## src/rtl/tron_pkg.sv

```systemverilog
// Shared TRON arena constants, trail-writer FSM states and coordinate-to-address helpers.
// Also used by the VGA trail reader, so the address mapping is defined here only.
package tron_pkg;

  localparam int unsigned GRID_W = 160;
  localparam int unsigned GRID_H = 120;
  localparam int unsigned ADDR_W = 15;
  localparam int unsigned CELLS  = GRID_W * GRID_H;

  typedef enum logic [2:0] {
    StClear,
    StIdle,
    StRd1,
    StRd2,
    StChk2,
    StWr1,
    StWr2
  } trail_state_e;

  // y*160 + x without a multiplier: 160 = 128 + 32.
  function automatic logic [ADDR_W-1:0] coord_to_addr(input logic [7:0] x, input logic [6:0] y);
    logic [ADDR_W-1:0] yw;
    yw = ADDR_W'(y);
    return (yw << 7) + (yw << 5) + ADDR_W'(x);
  endfunction

  function automatic logic coord_in_range(input logic [7:0] x, input logic [6:0] y);
    return (32'(x) < GRID_W) && (32'(y) < GRID_H);
  endfunction

endpackage

```

## src/rtl/tron_trail_writer.sv

```systemverilog
// Write-side controller for the P1/P2 trail BRAMs: per-step head reads for the collision
// checkers, trail writes for live players, and a full zero sweep after reset or on new round.
module tron_trail_writer
  import tron_pkg::*;
(
  input  logic              clk,
  input  logic              resetn,
  input  logic              step,
  input  logic              clear_req,
  input  logic [7:0]        p1_x,
  input  logic [6:0]        p1_y,
  input  logic [7:0]        p2_x,
  input  logic [6:0]        p2_y,
  input  logic              p1_alive,
  input  logic              p2_alive,
  output logic [ADDR_W-1:0] mem_addr,
  output logic              mem_we_p1,
  output logic              mem_we_p2,
  output logic              mem_wdata,
  output logic              chk_p1_valid,
  output logic              chk_p2_valid,
  output logic              wall_p1,
  output logic              wall_p2,
  output logic              head_on,
  output logic              busy,
  output logic              step_done,
  output logic              overrun
);

  localparam logic [ADDR_W-1:0] ClrLast = ADDR_W'(CELLS - 1);

  trail_state_e      state_q, state_d;
  logic [ADDR_W-1:0] cnt_q, cnt_d;
  logic              clr_pend_q, clr_pend_d;
  logic              overrun_d;

  // Per-step latched head information.
  logic [ADDR_W-1:0] addr1_q, addr2_q;
  logic              in1_q, in2_q, alive1_q, alive2_q, same_q;

  logic              in1_in, in2_in;
  logic [ADDR_W-1:0] a1_in, a2_in;
  logic              accept, start_clear;

  logic [ADDR_W-1:0] mem_addr_d;
  logic              we1_d, we2_d, wdata_d, chk1_d, chk2_d, wall1_d, wall2_d;
  logic              head_on_d, done_d, busy_d;

  assign in1_in = coord_in_range(p1_x, p1_y);
  assign in2_in = coord_in_range(p2_x, p2_y);
  assign a1_in  = in1_in ? coord_to_addr(p1_x, p1_y) : '0;
  assign a2_in  = in2_in ? coord_to_addr(p2_x, p2_y) : '0;

  // Outputs are registered from the next state, so each output reflects the current state.
  always_comb begin
    state_d     = state_q;
    cnt_d       = cnt_q;
    clr_pend_d  = clr_pend_q;
    overrun_d   = overrun;
    accept      = 1'b0;
    start_clear = 1'b0;
    mem_addr_d  = '0;
    we1_d       = 1'b0;
    we2_d       = 1'b0;
    wdata_d     = 1'b0;
    chk1_d      = 1'b0;
    chk2_d      = 1'b0;
    wall1_d     = 1'b0;
    wall2_d     = 1'b0;
    head_on_d   = 1'b0;
    done_d      = 1'b0;

    if (state_q inside {StRd1, StRd2, StChk2, StWr1, StWr2}) begin
      if (step)      overrun_d  = 1'b1;
      if (clear_req) clr_pend_d = 1'b1;
    end

    unique case (state_q)
      StClear: begin
        we1_d = 1'b1;
        we2_d = 1'b1;
        // Write enables are still low only in the first cycle after reset: emit address 0.
        if (!mem_we_p1) begin
          mem_addr_d = cnt_q;
        end else if (cnt_q == ClrLast) begin
          state_d = StIdle;
          we1_d   = 1'b0;
          we2_d   = 1'b0;
        end else begin
          cnt_d      = cnt_q + 1'b1;
          mem_addr_d = cnt_d;
        end
      end
      StIdle: begin
        if (clear_req) begin
          start_clear = 1'b1;
        end else if (step) begin
          accept     = 1'b1;
          state_d    = StRd1;
          mem_addr_d = a1_in;
        end
      end
      StRd1: begin
        state_d    = StRd2;
        mem_addr_d = addr2_q;
        chk1_d     = 1'b1;
        wall1_d    = !in1_q;
        head_on_d  = same_q;
      end
      StRd2: begin
        state_d = StChk2;
        chk2_d  = 1'b1;
        wall2_d = !in2_q;
      end
      StChk2: begin
        state_d    = StWr1;
        mem_addr_d = addr1_q;
        wdata_d    = 1'b1;
        we1_d      = alive1_q & in1_q;
      end
      StWr1: begin
        state_d    = StWr2;
        mem_addr_d = addr2_q;
        wdata_d    = 1'b1;
        we2_d      = alive2_q & in2_q;
        done_d     = 1'b1;
      end
      StWr2: begin
        if (clr_pend_q || clear_req) start_clear = 1'b1;
        else                         state_d     = StIdle;
      end
      default: state_d = StIdle;
    endcase

    if (start_clear) begin
      state_d    = StClear;
      cnt_d      = '0;
      clr_pend_d = 1'b0;
      overrun_d  = 1'b0;
      mem_addr_d = '0;
      we1_d      = 1'b1;
      we2_d      = 1'b1;
    end

    busy_d = (state_d != StIdle);
  end

  always_ff @(posedge clk or negedge resetn) begin
    if (!resetn) begin
      state_q      <= StClear;
      cnt_q        <= '0;
      clr_pend_q   <= 1'b0;
      overrun      <= 1'b0;
      mem_addr     <= '0;
      mem_we_p1    <= 1'b0;
      mem_we_p2    <= 1'b0;
      mem_wdata    <= 1'b0;
      chk_p1_valid <= 1'b0;
      chk_p2_valid <= 1'b0;
      wall_p1      <= 1'b0;
      wall_p2      <= 1'b0;
      head_on      <= 1'b0;
      step_done    <= 1'b0;
      busy         <= 1'b1;
    end else begin
      state_q      <= state_d;
      cnt_q        <= cnt_d;
      clr_pend_q   <= clr_pend_d;
      overrun      <= overrun_d;
      mem_addr     <= mem_addr_d;
      mem_we_p1    <= we1_d;
      mem_we_p2    <= we2_d;
      mem_wdata    <= wdata_d;
      chk_p1_valid <= chk1_d;
      chk_p2_valid <= chk2_d;
      wall_p1      <= wall1_d;
      wall_p2      <= wall2_d;
      head_on      <= head_on_d;
      step_done    <= done_d;
      busy         <= busy_d;
    end
  end

  always_ff @(posedge clk or negedge resetn) begin
    if (!resetn) begin
      addr1_q  <= '0;
      addr2_q  <= '0;
      in1_q    <= 1'b0;
      in2_q    <= 1'b0;
      alive1_q <= 1'b0;
      alive2_q <= 1'b0;
      same_q   <= 1'b0;
    end else if (accept) begin
      addr1_q  <= a1_in;
      addr2_q  <= a2_in;
      in1_q    <= in1_in;
      in2_q    <= in2_in;
      alive1_q <= p1_alive;
      alive2_q <= p2_alive;
      same_q   <= (p1_x == p2_x) && (p1_y == p2_y);
    end
  end

endmodule

```

## config.mk

```make
export PLATFORM = asap7
export DESIGN_NAME = tron_trail_writer
export DESIGN_NICKNAME = d
export VERILOG_FILES = /design/src/rtl/tron_pkg.sv /design/src/rtl/tron_trail_writer.sv
export SDC_FILE = /design/constraint.sdc
export NUM_CORES = 1
export LEC_CHECK = 0
export BUFFER_PORTS_ARGS = -buffer_cell BUFx2_ASAP7_75t_R
export CORE_AREA = 0.5 0.5 12.3 12.5
export CORNER = BC
export DETAILED_ROUTE_END_ITERATION = 16
export DIE_AREA = 0 0 12.8 13
export GPL_TIMING_DRIVEN = 0
export PLACE_DENSITY_LB_ADDON = 0.08
export SYNTH_ARGS = -nofsm -noshare
export SYNTH_HDL_FRONTEND = slang
export SYNTH_SLANG_ARGS = --single-unit
```

## constraint.sdc

```tcl
# times in ps, capacitances in fF
create_clock -name clk -period 380 [get_ports clk]
set_input_delay 19 -clock clk [delete_from_list [all_inputs] [get_ports clk]]
set_output_delay 19 -clock clk [all_outputs]
set_load 5 [all_outputs]
```

## asap7_excerpts/config.mk

```make
# Some lines of asap7/config.mk
# A value set with ?= is a default, which the design's own settings replace.
export DONT_USE_CELLS          = *x1p*_ASAP7* *xp*_ASAP7*
export DONT_USE_CELLS          += SDF* ICG*
export IO_PLACER_H             ?= M4
export IO_PLACER_V             ?= M5
export MIN_ROUTING_LAYER       ?= M2
export MIN_CLK_ROUTING_LAYER   ?= M4
export MAX_ROUTING_LAYER       ?= M7
```

## asap7_excerpts/tech.lef

```lef
# Some lines of asap7/lef/asap7_tech_1x_201209.lef
LAYER M2
  TYPE ROUTING ;
  DIRECTION HORIZONTAL ;
  WIDTH 0.018 ;
  PITCH 0.045 0.036 ;
END M2
LAYER M3
  TYPE ROUTING ;
  DIRECTION VERTICAL ;
  PITCH 0.036 ;
  WIDTH 0.018 ;
END M3
LAYER M4
  TYPE ROUTING ;
  DIRECTION HORIZONTAL ;
  PITCH 0.048 ;
  WIDTH 0.024 ;
END M4
LAYER M5
  TYPE ROUTING ;
  DIRECTION VERTICAL ;
  PITCH 0.048 ;
  WIDTH 0.024 ;
END M5
LAYER M6
  TYPE ROUTING ;
  DIRECTION HORIZONTAL ;
  PITCH 0.064 ;
  WIDTH 0.032 ;
END M6
LAYER M7
  TYPE ROUTING ;
  DIRECTION VERTICAL ;
  PITCH 0.064 ;
  WIDTH 0.032 ;
  TYPE ROUTING ;
  DIRECTION VERTICAL ;
END M7
# Some lines of asap7/lef/asap7sc7p5t_28_R_1x_220121a.lef
SITE asap7sc7p5t
  CLASS CORE ;
  SIZE 0.054 BY 0.270 ;
END asap7sc7p5t
```

## asap7_excerpts/setRC.tcl

```tcl
# Some lines of asap7/setRC.tcl
# kohm/um and fF/um, for estimates until the routed wires are extracted.
set_layer_rc -layer M2 -resistance 4.62311E-02 -capacitance 1.84542E-01
set_layer_rc -layer M3 -resistance 3.63251E-02 -capacitance 1.53955E-01
set_layer_rc -layer M4 -resistance 2.03083E-02 -capacitance 1.89434E-01
set_layer_rc -layer M5 -resistance 1.93005E-02 -capacitance 1.71593E-01
set_layer_rc -layer M6 -resistance 1.18619E-02 -capacitance 1.76146E-01
set_layer_rc -layer M7 -resistance 1.25311E-02 -capacitance 1.47030E-01
set_wire_rc -signal -resistance 3.23151E-02 -capacitance 1.73323E-01
set_wire_rc -clock -resistance 5.13971E-02 -capacitance 1.44549E-01
```

## asap7_excerpts/cells.lib

```liberty
/* Excerpt of the cell library that the flow read, with its values unchanged. Cells: for some kinds
   of gate, the type with the most instances after synthesis. It also covers part of the worst setup
   path after layout. Delay tables are given for some arcs of that path. Further tables are
   examples, with their first few index points only. All files have the units and conditions of the
   first. Everything else is left out. */
/* asap7/lib/NLDM/asap7sc7p5t_AO_RVT_FF_nldm_211120.lib.gz */
library (asap7sc7p5t_AO_RVT_FF_nldm_211120) {
  delay_model : table_lookup;
  capacitive_load_unit (1,ff);
  leakage_power_unit : "1pW";
  time_unit : "1ps";
  voltage_unit : "1V";
  nom_temperature : 0;
  nom_voltage : 0.77;
  operating_conditions (PVT_0P77V_0C) {
    process : 1;
    temperature : 0;
    voltage : 0.77;
  }
  cell (AO21x1_ASAP7_75t_R) {
    area : 0.08748;
    leakage_power () {
      value : 82.0151;
    }
    pin (Y) {
      direction : output;
      function : "(A1 * A2) + (B)";
      max_capacitance : 46.08;
    }
    pin (A1) {
      direction : input;
      capacitance : 0.620008;
      rise_capacitance : 0.620008;
      fall_capacitance : 0.611597;
    }
    pin (A2) {
      direction : input;
      capacitance : 0.634173;
      rise_capacitance : 0.634173;
      fall_capacitance : 0.634001;
    }
    pin (B) {
      direction : input;
      capacitance : 0.634463;
      rise_capacitance : 0.626818;
      fall_capacitance : 0.634463;
    }
  }
}
/* asap7/lib/NLDM/asap7sc7p5t_INVBUF_RVT_FF_nldm_220122.lib.gz */
library (asap7sc7p5t_INVBUF_RVT_FF_nldm_211120) {
  lu_table_template (delay_template_7x7_x1) {
    variable_1 : input_net_transition;
    variable_2 : total_output_net_capacitance;
  }
  power_lut_template (power_template_7x7_x1) {
    variable_1 : input_transition_time;
    variable_2 : total_output_net_capacitance;
  }
  cell (BUFx2_ASAP7_75t_R) {
    area : 0.0729;
    leakage_power () {
      value : 86.9786;
    }
    pin (Y) {
      direction : output;
      function : "A";
      max_capacitance : 92.16;
    }
    pin (A) {
      direction : input;
      capacitance : 0.577042;
      rise_capacitance : 0.577042;
      fall_capacitance : 0.576706;
    }
  }
  cell (BUFx3_ASAP7_75t_R) {
    area : 0.08748;
    pin (Y) {
      direction : output;
      function : "A";
      max_capacitance : 92.16;
      timing () {
        related_pin : "A";
        timing_sense : positive_unate;
        timing_type : combinational;
        cell_rise (delay_template_7x7_x1) {
          index_1 ("5, 10, 20, 40, 80, 160, 320");
          index_2 ("1.44, 2.88, 5.76, 11.52, 23.04, 46.08, 92.16");
          values ( \
            "11.5991, 13.2707, 16.1685, 21.4832, 31.7658, 52.1587, 92.8633", \
            "13.1278, 14.7776, 17.6644, 22.9715, 33.2555, 53.6453, 94.3518", \
            "15.8255, 17.495, 20.3944, 25.6585, 35.9459, 56.3511, 97.0527", \
            "19.397, 21.1285, 24.0605, 29.4169, 39.6587, 60.0748, 100.767", \
            "24.01, 25.8579, 28.8689, 34.2457, 44.549, 64.9698, 105.804", \
            "29.7434, 31.8028, 35.0564, 40.4207, 50.6544, 71.1613, 111.883", \
            "36.184, 38.5544, 42.1955, 48.0169, 58.3653, 78.6883, 119.356" \
          );
        }
      }
    }
    pin (A) {
      direction : input;
      capacitance : 0.693513;
      rise_capacitance : 0.693366;
      fall_capacitance : 0.693513;
    }
  }
  cell (INVx1_ASAP7_75t_R) {
    area : 0.04374;
    leakage_power () {
      value : 32.6162;
    }
    pin (Y) {
      direction : output;
      function : "!A";
      max_capacitance : 46.08;
      timing () {
        related_pin : "A";
        timing_sense : negative_unate;
        timing_type : combinational;
        cell_rise (delay_template_7x7_x1) {
          index_1 ("5, 10, 20, 40, 80, 160, 320");
          index_2 ("0.72, 1.44, 2.88, 5.76, 11.52, 23.04, 46.08");
          values ( \
            "5.14806, 7.10554, 10.9386, 18.4988, 33.611, 63.8098, 124.057", \
            "6.61307, 8.77241, 12.5882, 20.1878, 35.2695, 65.3812, 125.717", \
            "8.68634, 11.5546, 16.0743, 23.6779, 38.7117, 68.7532, 129.057", \
            "11.5826, 15.3862, 21.4407, 30.6086, 45.8807, 76.0423, 136.01", \
            "15.5679, 20.7902, 28.861, 41.2033, 59.6935, 89.9615, 149.886", \
            "21.3729, 28.3053, 39.0587, 55.8996, 80.5968, 117.616, 178.899", \
            "30.1036, 39.2435, 53.6985, 75.924, 109.691, 159.007, 233.942" \
          );
        }
      }
      internal_power () {
        related_pin : "A";
        rise_power (power_template_7x7_x1) {
          index_1 ("5, 10, 20");
          index_2 ("0.72, 1.44");
          values ( \
            "0.156114, 0.160783", \
            "0.150311, 0.153121", \
            "0.152338, 0.153436" \
          );
        }
      }
    }
    pin (A) {
      direction : input;
      capacitance : 0.683716;
      rise_capacitance : 0.683678;
      fall_capacitance : 0.683716;
    }
  }
}
/* asap7/lib/NLDM/asap7sc7p5t_SEQ_RVT_FF_nldm_220123.lib */
library (asap7sc7p5t_SEQ_RVT_FF_nldm_220123) {
  power_lut_template (passive_power_template_7x1) {
    variable_1 : input_transition_time;
  }
  cell (DFFASRHQNx1_ASAP7_75t_R) {
    area : 0.37908;
    leakage_power () {
      value : 190.671;
    }
    pin (QN) {
      direction : output;
      function : "IQN";
      max_capacitance : 46.08;
    }
    pin (CLK) {
      direction : input;
      capacitance : 0.503152;
      rise_capacitance : 0.503152;
      fall_capacitance : 0.502958;
      internal_power () {
        when : "(!D * !RESETN * !SETN * !QN)";
        rise_power (passive_power_template_7x1) {
          index_1 ("5, 10");
          values ( \
            "0.3345, 0.32966" \
          );
        }
      }
    }
    pin (D) {
      direction : input;
      capacitance : 0.623429;
      rise_capacitance : 0.623429;
      fall_capacitance : 0.620511;
    }
    pin (RESETN) {
      direction : input;
      capacitance : 0.802909;
      rise_capacitance : 0.802909;
      fall_capacitance : 0.800303;
    }
    pin (SETN) {
      direction : input;
      capacitance : 1.16446;
      rise_capacitance : 1.16211;
      fall_capacitance : 1.16446;
    }
    ff (IQN,IQNN) {
      clear : "!SETN";
      clocked_on : "CLK";
      next_state : "!D";
      preset : "!RESETN";
    }
  }
}
```

* Use of the excerpt's cells after synthesis
** Cells by type
- INVx1 :: number 85, area of all instances 3.718 µm²
- DFFASRHQNx1 :: number 80, area of all instances 30.326 µm²
- AO21x1 :: number 35, area of all instances 3.062 µm²
- BUFx2 :: number 28, area of all instances 2.041 µm²
- BUFx3 :: number 2, area of all instances 0.175 µm²
- other types (32) :: number 297, area of all instances 35.750 µm²
- total :: number 527, area of all instances 75.072 µm²

* Cell delays on the worst setup path of the routed design
Loads are pin plus wire capacitance. Wire resistance can move a delay away from a plain table lookup.
** Start of the path
- Path kind :: register to register
- Launch clock arrival :: 48.2 ps
** Arcs
- DFFASRHQNx1 :: timing arc CLK->QN, edge in and out rise->rise, input wire delay 0.0 ps, input transition 19.7 ps, fanout 1, load 0.80 fF, arc delay 41.4 ps, arrival at the output 89.6 ps
- BUFx3 :: timing arc A->Y, edge in and out rise->rise, input wire delay 0.1 ps, input transition 13.6 ps, fanout 10, load 8.05 fF, arc delay 20.1 ps, arrival at the output 109.8 ps
- NAND2x1 :: timing arc B->Y, edge in and out rise->fall, input wire delay 1.5 ps, input transition 20.8 ps, fanout 6, load 4.38 fF, arc delay 16.9 ps, arrival at the output 128.2 ps
- OR4x1 :: timing arc D->Y, edge in and out fall->fall, input wire delay 0.7 ps, input transition 25.5 ps, fanout 6, load 7.51 fF, arc delay 47.3 ps, arrival at the output 176.2 ps
- OR3x1 :: timing arc A->Y, edge in and out fall->fall, input wire delay 1.8 ps, input transition 46.1 ps, fanout 1, load 0.71 fF, arc delay 27.5 ps, arrival at the output 205.5 ps
- BUFx3 :: timing arc A->Y, edge in and out fall->fall, input wire delay 0.0 ps, input transition 9.2 ps, fanout 9, load 11.95 fF, arc delay 21.6 ps, arrival at the output 227.2 ps
- OA222x2 :: timing arc B1->Y, edge in and out fall->fall, input wire delay 3.1 ps, input transition 26.3 ps, fanout 1, load 1.15 fF, arc delay 27.2 ps, arrival at the output 257.4 ps
- OA211x2 :: timing arc C->Y, edge in and out fall->fall, input wire delay 0.2 ps, input transition 9.5 ps, fanout 1, load 0.72 fF, arc delay 27.0 ps, arrival at the output 284.7 ps
- INVx1 :: timing arc A->Y, edge in and out fall->rise, input wire delay 0.0 ps, input transition 9.3 ps, fanout 1, load 0.74 fF, arc delay 6.4 ps, arrival at the output 291.2 ps
** End of the path
- Arrival time :: 291.2 ps
- Data required time :: 414.0 ps
- Slack :: 122.8 ps

==> flow_metrics.tcl <==
set metrics [dict create \
    worstMarginPinSlew_ps 286.6 \
    clk_path_buf_depth 2 \
    ys_seq_area_frac 0.4040 \
    yosysUniqueCellTypes 37 \
    synth-main-ff-cell "DFFASRHQNx1" \
    p_int_uw 952.6 \
    rsz0062_at_grt "false" \
    drv_slew 0 \
    drt-m2-wl_um 541 \
    start_util 0.5393 \
    grt_util_m3 0.2458 \
    worst_ir_drop_vdd_mv 4.418 \
    p_seq_frac 0.329 \
    die_height_um 13 \
    synth-async-reset-ratio 1.000 \
    clock_sinks 80 \
    clock_latency_ps 48 \
    synthCells 527 \
    crit_type "flip-flop to flip-flop" \
    worstSetupEndpointType "flip-flop" \
    ant_nets 0 \
    nNetsFinal 738 \
    min_period_over_period 0.6769 \
    use_m2 0.2744 \
    clkPwrFrac 0.162 \
    instances_no_fill 789 \
    synth_seq_cells 80 \
    wl_m3_um 789 \
    power.total_mw 1.570 \
    leakage_nw 46.37 \
    grt-busiest-layer "M2" \
    status "finished clean" \
    drv_cap 0 \
    wl_m4_um 145 \
    required_ps 414 \
    design_area_um2 89.05 \
    crit_chain "BUFx3 -> NAND2x1 -> OR4x1 -> OR3x1 -> BUFx3 -> OA222x2 -> OA211x2 -> INVx1" \
    gp_congestion 0.5551 \
    drc 0 \
    numCtsBuffers 9 \
    timing.critical_path.buf_inv 3 \
    rows 44 \
    critPathMaxStageDelay_ps 47 \
    overflow 0 \
    path_common_cell "BUFx3" \
    drt-vias-per-instance 6.854 \
    clk_pin_slew_worst_paths_ps 20 \
    crit_fanout 10 \
    yosysTopAreaCellShare 0.4040 \
    power.switching_uw 617.7 \
    clock.fmax_mhz 3888 \
    vias 5408 \
    final-seq-area_um2 30.33 \
    use_m4 0.02265 \
    tritoncts "built" \
    power_density_nw_per_um2 17630 \
    pin_count 62 \
    dp.cells 747 \
    setup_viol 0 \
    detail_route.wl_per_cell_um 1.934 \
    die_w_um 12.80 \
    period_needed_ps 257.2 \
    yosys-top-cells-area "DFFASRHQNx1, XOR2x2, INVx1" \
    placed_area_um2 84.96 \
    drtIter0Drc 149 \
    antenna_cells 0 \
    cts.repair.resized 0 \
    setup-tns-final_ps 0 \
    io_buffers 53 \
    die_area_um2 166.4 \
    hold_viol_final 0 \
    root_buffer "BUFx4" \
    grt.total_usage 0.1194 \
    ys_top_cells_by_count "INVx1, DFFASRHQNx1, AO21x1, BUFx2, XOR2x2" \
    core_um2 139.2 \
    cp_slowest_cell "OR4x1" \
    synth_area_um2 75.07 \
    hold_path_class "input pin to flip-flop" \
    crit_family "simple AND/OR/NAND/NOR gates" \
    switching_share 0.3933 \
    multi_input_area_um2 38.07 \
    yosysTopAreaCell "DFFASRHQNx1" \
    pwr-share-comb 0.510 \
    hpwl_um 1164 \
    yosysWarnings 1 \
    crit_path_start_kind "flip-flop" \
    n_fill_cell 753 \
    routed_wl_um 1526 \
    syn_area_per_cell_um2 0.1425 \
    synthMostInstantiatedCell "INVx1" \
    drtPass1Iterations 3 \
    drive_gt1_frac 0.3780 \
    worstPathArrival_ps 291 \
    syn_to_final_growth_pct 18.63 \
    slew_headroom 0.1045 \
    skew_ps 3.277 \
    grt_max_degree 81 \
    grt_pass1_wl_um 2466 \
    grt_pass1_vias 4987 \
    cts_htree_levels 3 \
]
timing repair:
action | CTS | global route
endpoints found under the setup margin | 0 | 0
hold endpoints to repair | 18 | 0
setup buffers | 0 | 0
hold buffers | 26 | 0
power by group through the flow:
stage          Combinational [mW]  Clock [mW]  Sequential, mW
6_report                    0.801       0.254           0.516
5_1_grt                     0.836       0.267           0.522
4_1_cts                     0.802       0.256           0.516
3_5_place_dp                0.794           0           0.525
3_3_place_gp                0.785           0           0.523
2_1_floorplan               0.667           0           0.511
stage by stage:
stage | hold WS, ps | utilization | setup WS (ps)
3_5_place_dp | 34.80 | 0.6103 | 94.19
5_1_grt | 1.284 | 0.6397 | 116.1
6_report | 2.387 | 0.6397 | 122.8
2_1_floorplan | -6.792 | - | 116.9
4_1_cts | 1.328 | 0.6397 | 125.0
3_3_place_gp | 34.10 | 0.6103 | 98.61
layout make-up:
class / count / area share
multi-input cells: 326 / 0.4275
flip-flops and latches: 80 / 0.3405
repair buffers: 79 / 0.06467
inverters: 85 / 0.04175
tie cells: 80 / 0.03929
plain buffers: 35 / 0.03274
well taps: 88 / 0.02881
clock buffers: 14 / 0.02276
clock inverters: 2 / 0.001965
path summary, 6_finish.rpt:
kind | end | cells past startpoint | startpoint | slack (ps)
max | mem_addr[2] | 8 | state_q[1] | 123
min | addr1_q[14] | 3 | p1_y[6] | 2
max reg2reg | mem_addr[2] | 8 | state_q[1] | 123
min reg2reg | addr1_q[10] | 1 | addr1_q[10] | 39
max in group asynchronous | busy | 1 | resetn | 273
min in group asynchronous | head_on | 1 | resetn | 13
flip-flops by register name (all words and copies together) (netlist names), 3 cells and up:
name and cells:
addr1_q 15, addr2_q 15, cnt_q 15, mem_addr 15, state_q 3
logic make-up (layout without fill, tap and decap cells):
kind of cell	count (synthesis)	in the layout	synth area share
flops	80	80	0.4040
other cells	1	80	0.0005826
xor+xnor	47	47	0.1004
compound gates	146	146	0.2327
simple gates	125	125	0.1542
fa+ha+maj	8	8	0.01981
buf+inv	120	215	0.08837
metal layers:
metal | up-vias | share of wire
M7 | - | 0
M6 | 0 | 0
M5 | 0 | 0.033
M4 | 56 | 0.095
M3 | 322 | 0.52
M2 | 2994 | 0.35
M1 | 2036 | -
cell usage in the layout (no fill, tap or decap), types with 9 or more instances in the layout:
cell type | synthesis | final
BUFx2 | 28 | 107
INVx1 | 85 | 85
DFFASRHQNx1 | 80 | 80
TIEHIx1 | 1 | 80
AO21x1 | 35 | 35
XOR2x2 | 24 | 24
XNOR2x2 | 23 | 23
OR3x1 | 22 | 22
OA21x2 | 20 | 20
NAND2x1 | 19 | 19
AND2x2 | 18 | 18
OAI22x1 | 18 | 18
OAI21x1 | 18 | 18
AO22x1 | 16 | 16
NOR2x1 | 15 | 15
AND3x1 | 14 | 14
OR2x2 | 14 | 14
OA222x2 | 13 | 13
OA211x2 | 10 | 10
BUFx4 | 0 | 9
worst register-to-register path, stage by stage (launching register included):
cell,delay (ps)
DFFASRHQNx1,41
BUFx3,20
NAND2x1,18
OR4x1,48
OR3x1,29
BUFx3,22
OA222x2,30
OA211x2,27
INVx1,6
(Power assumes the default switching activity.)
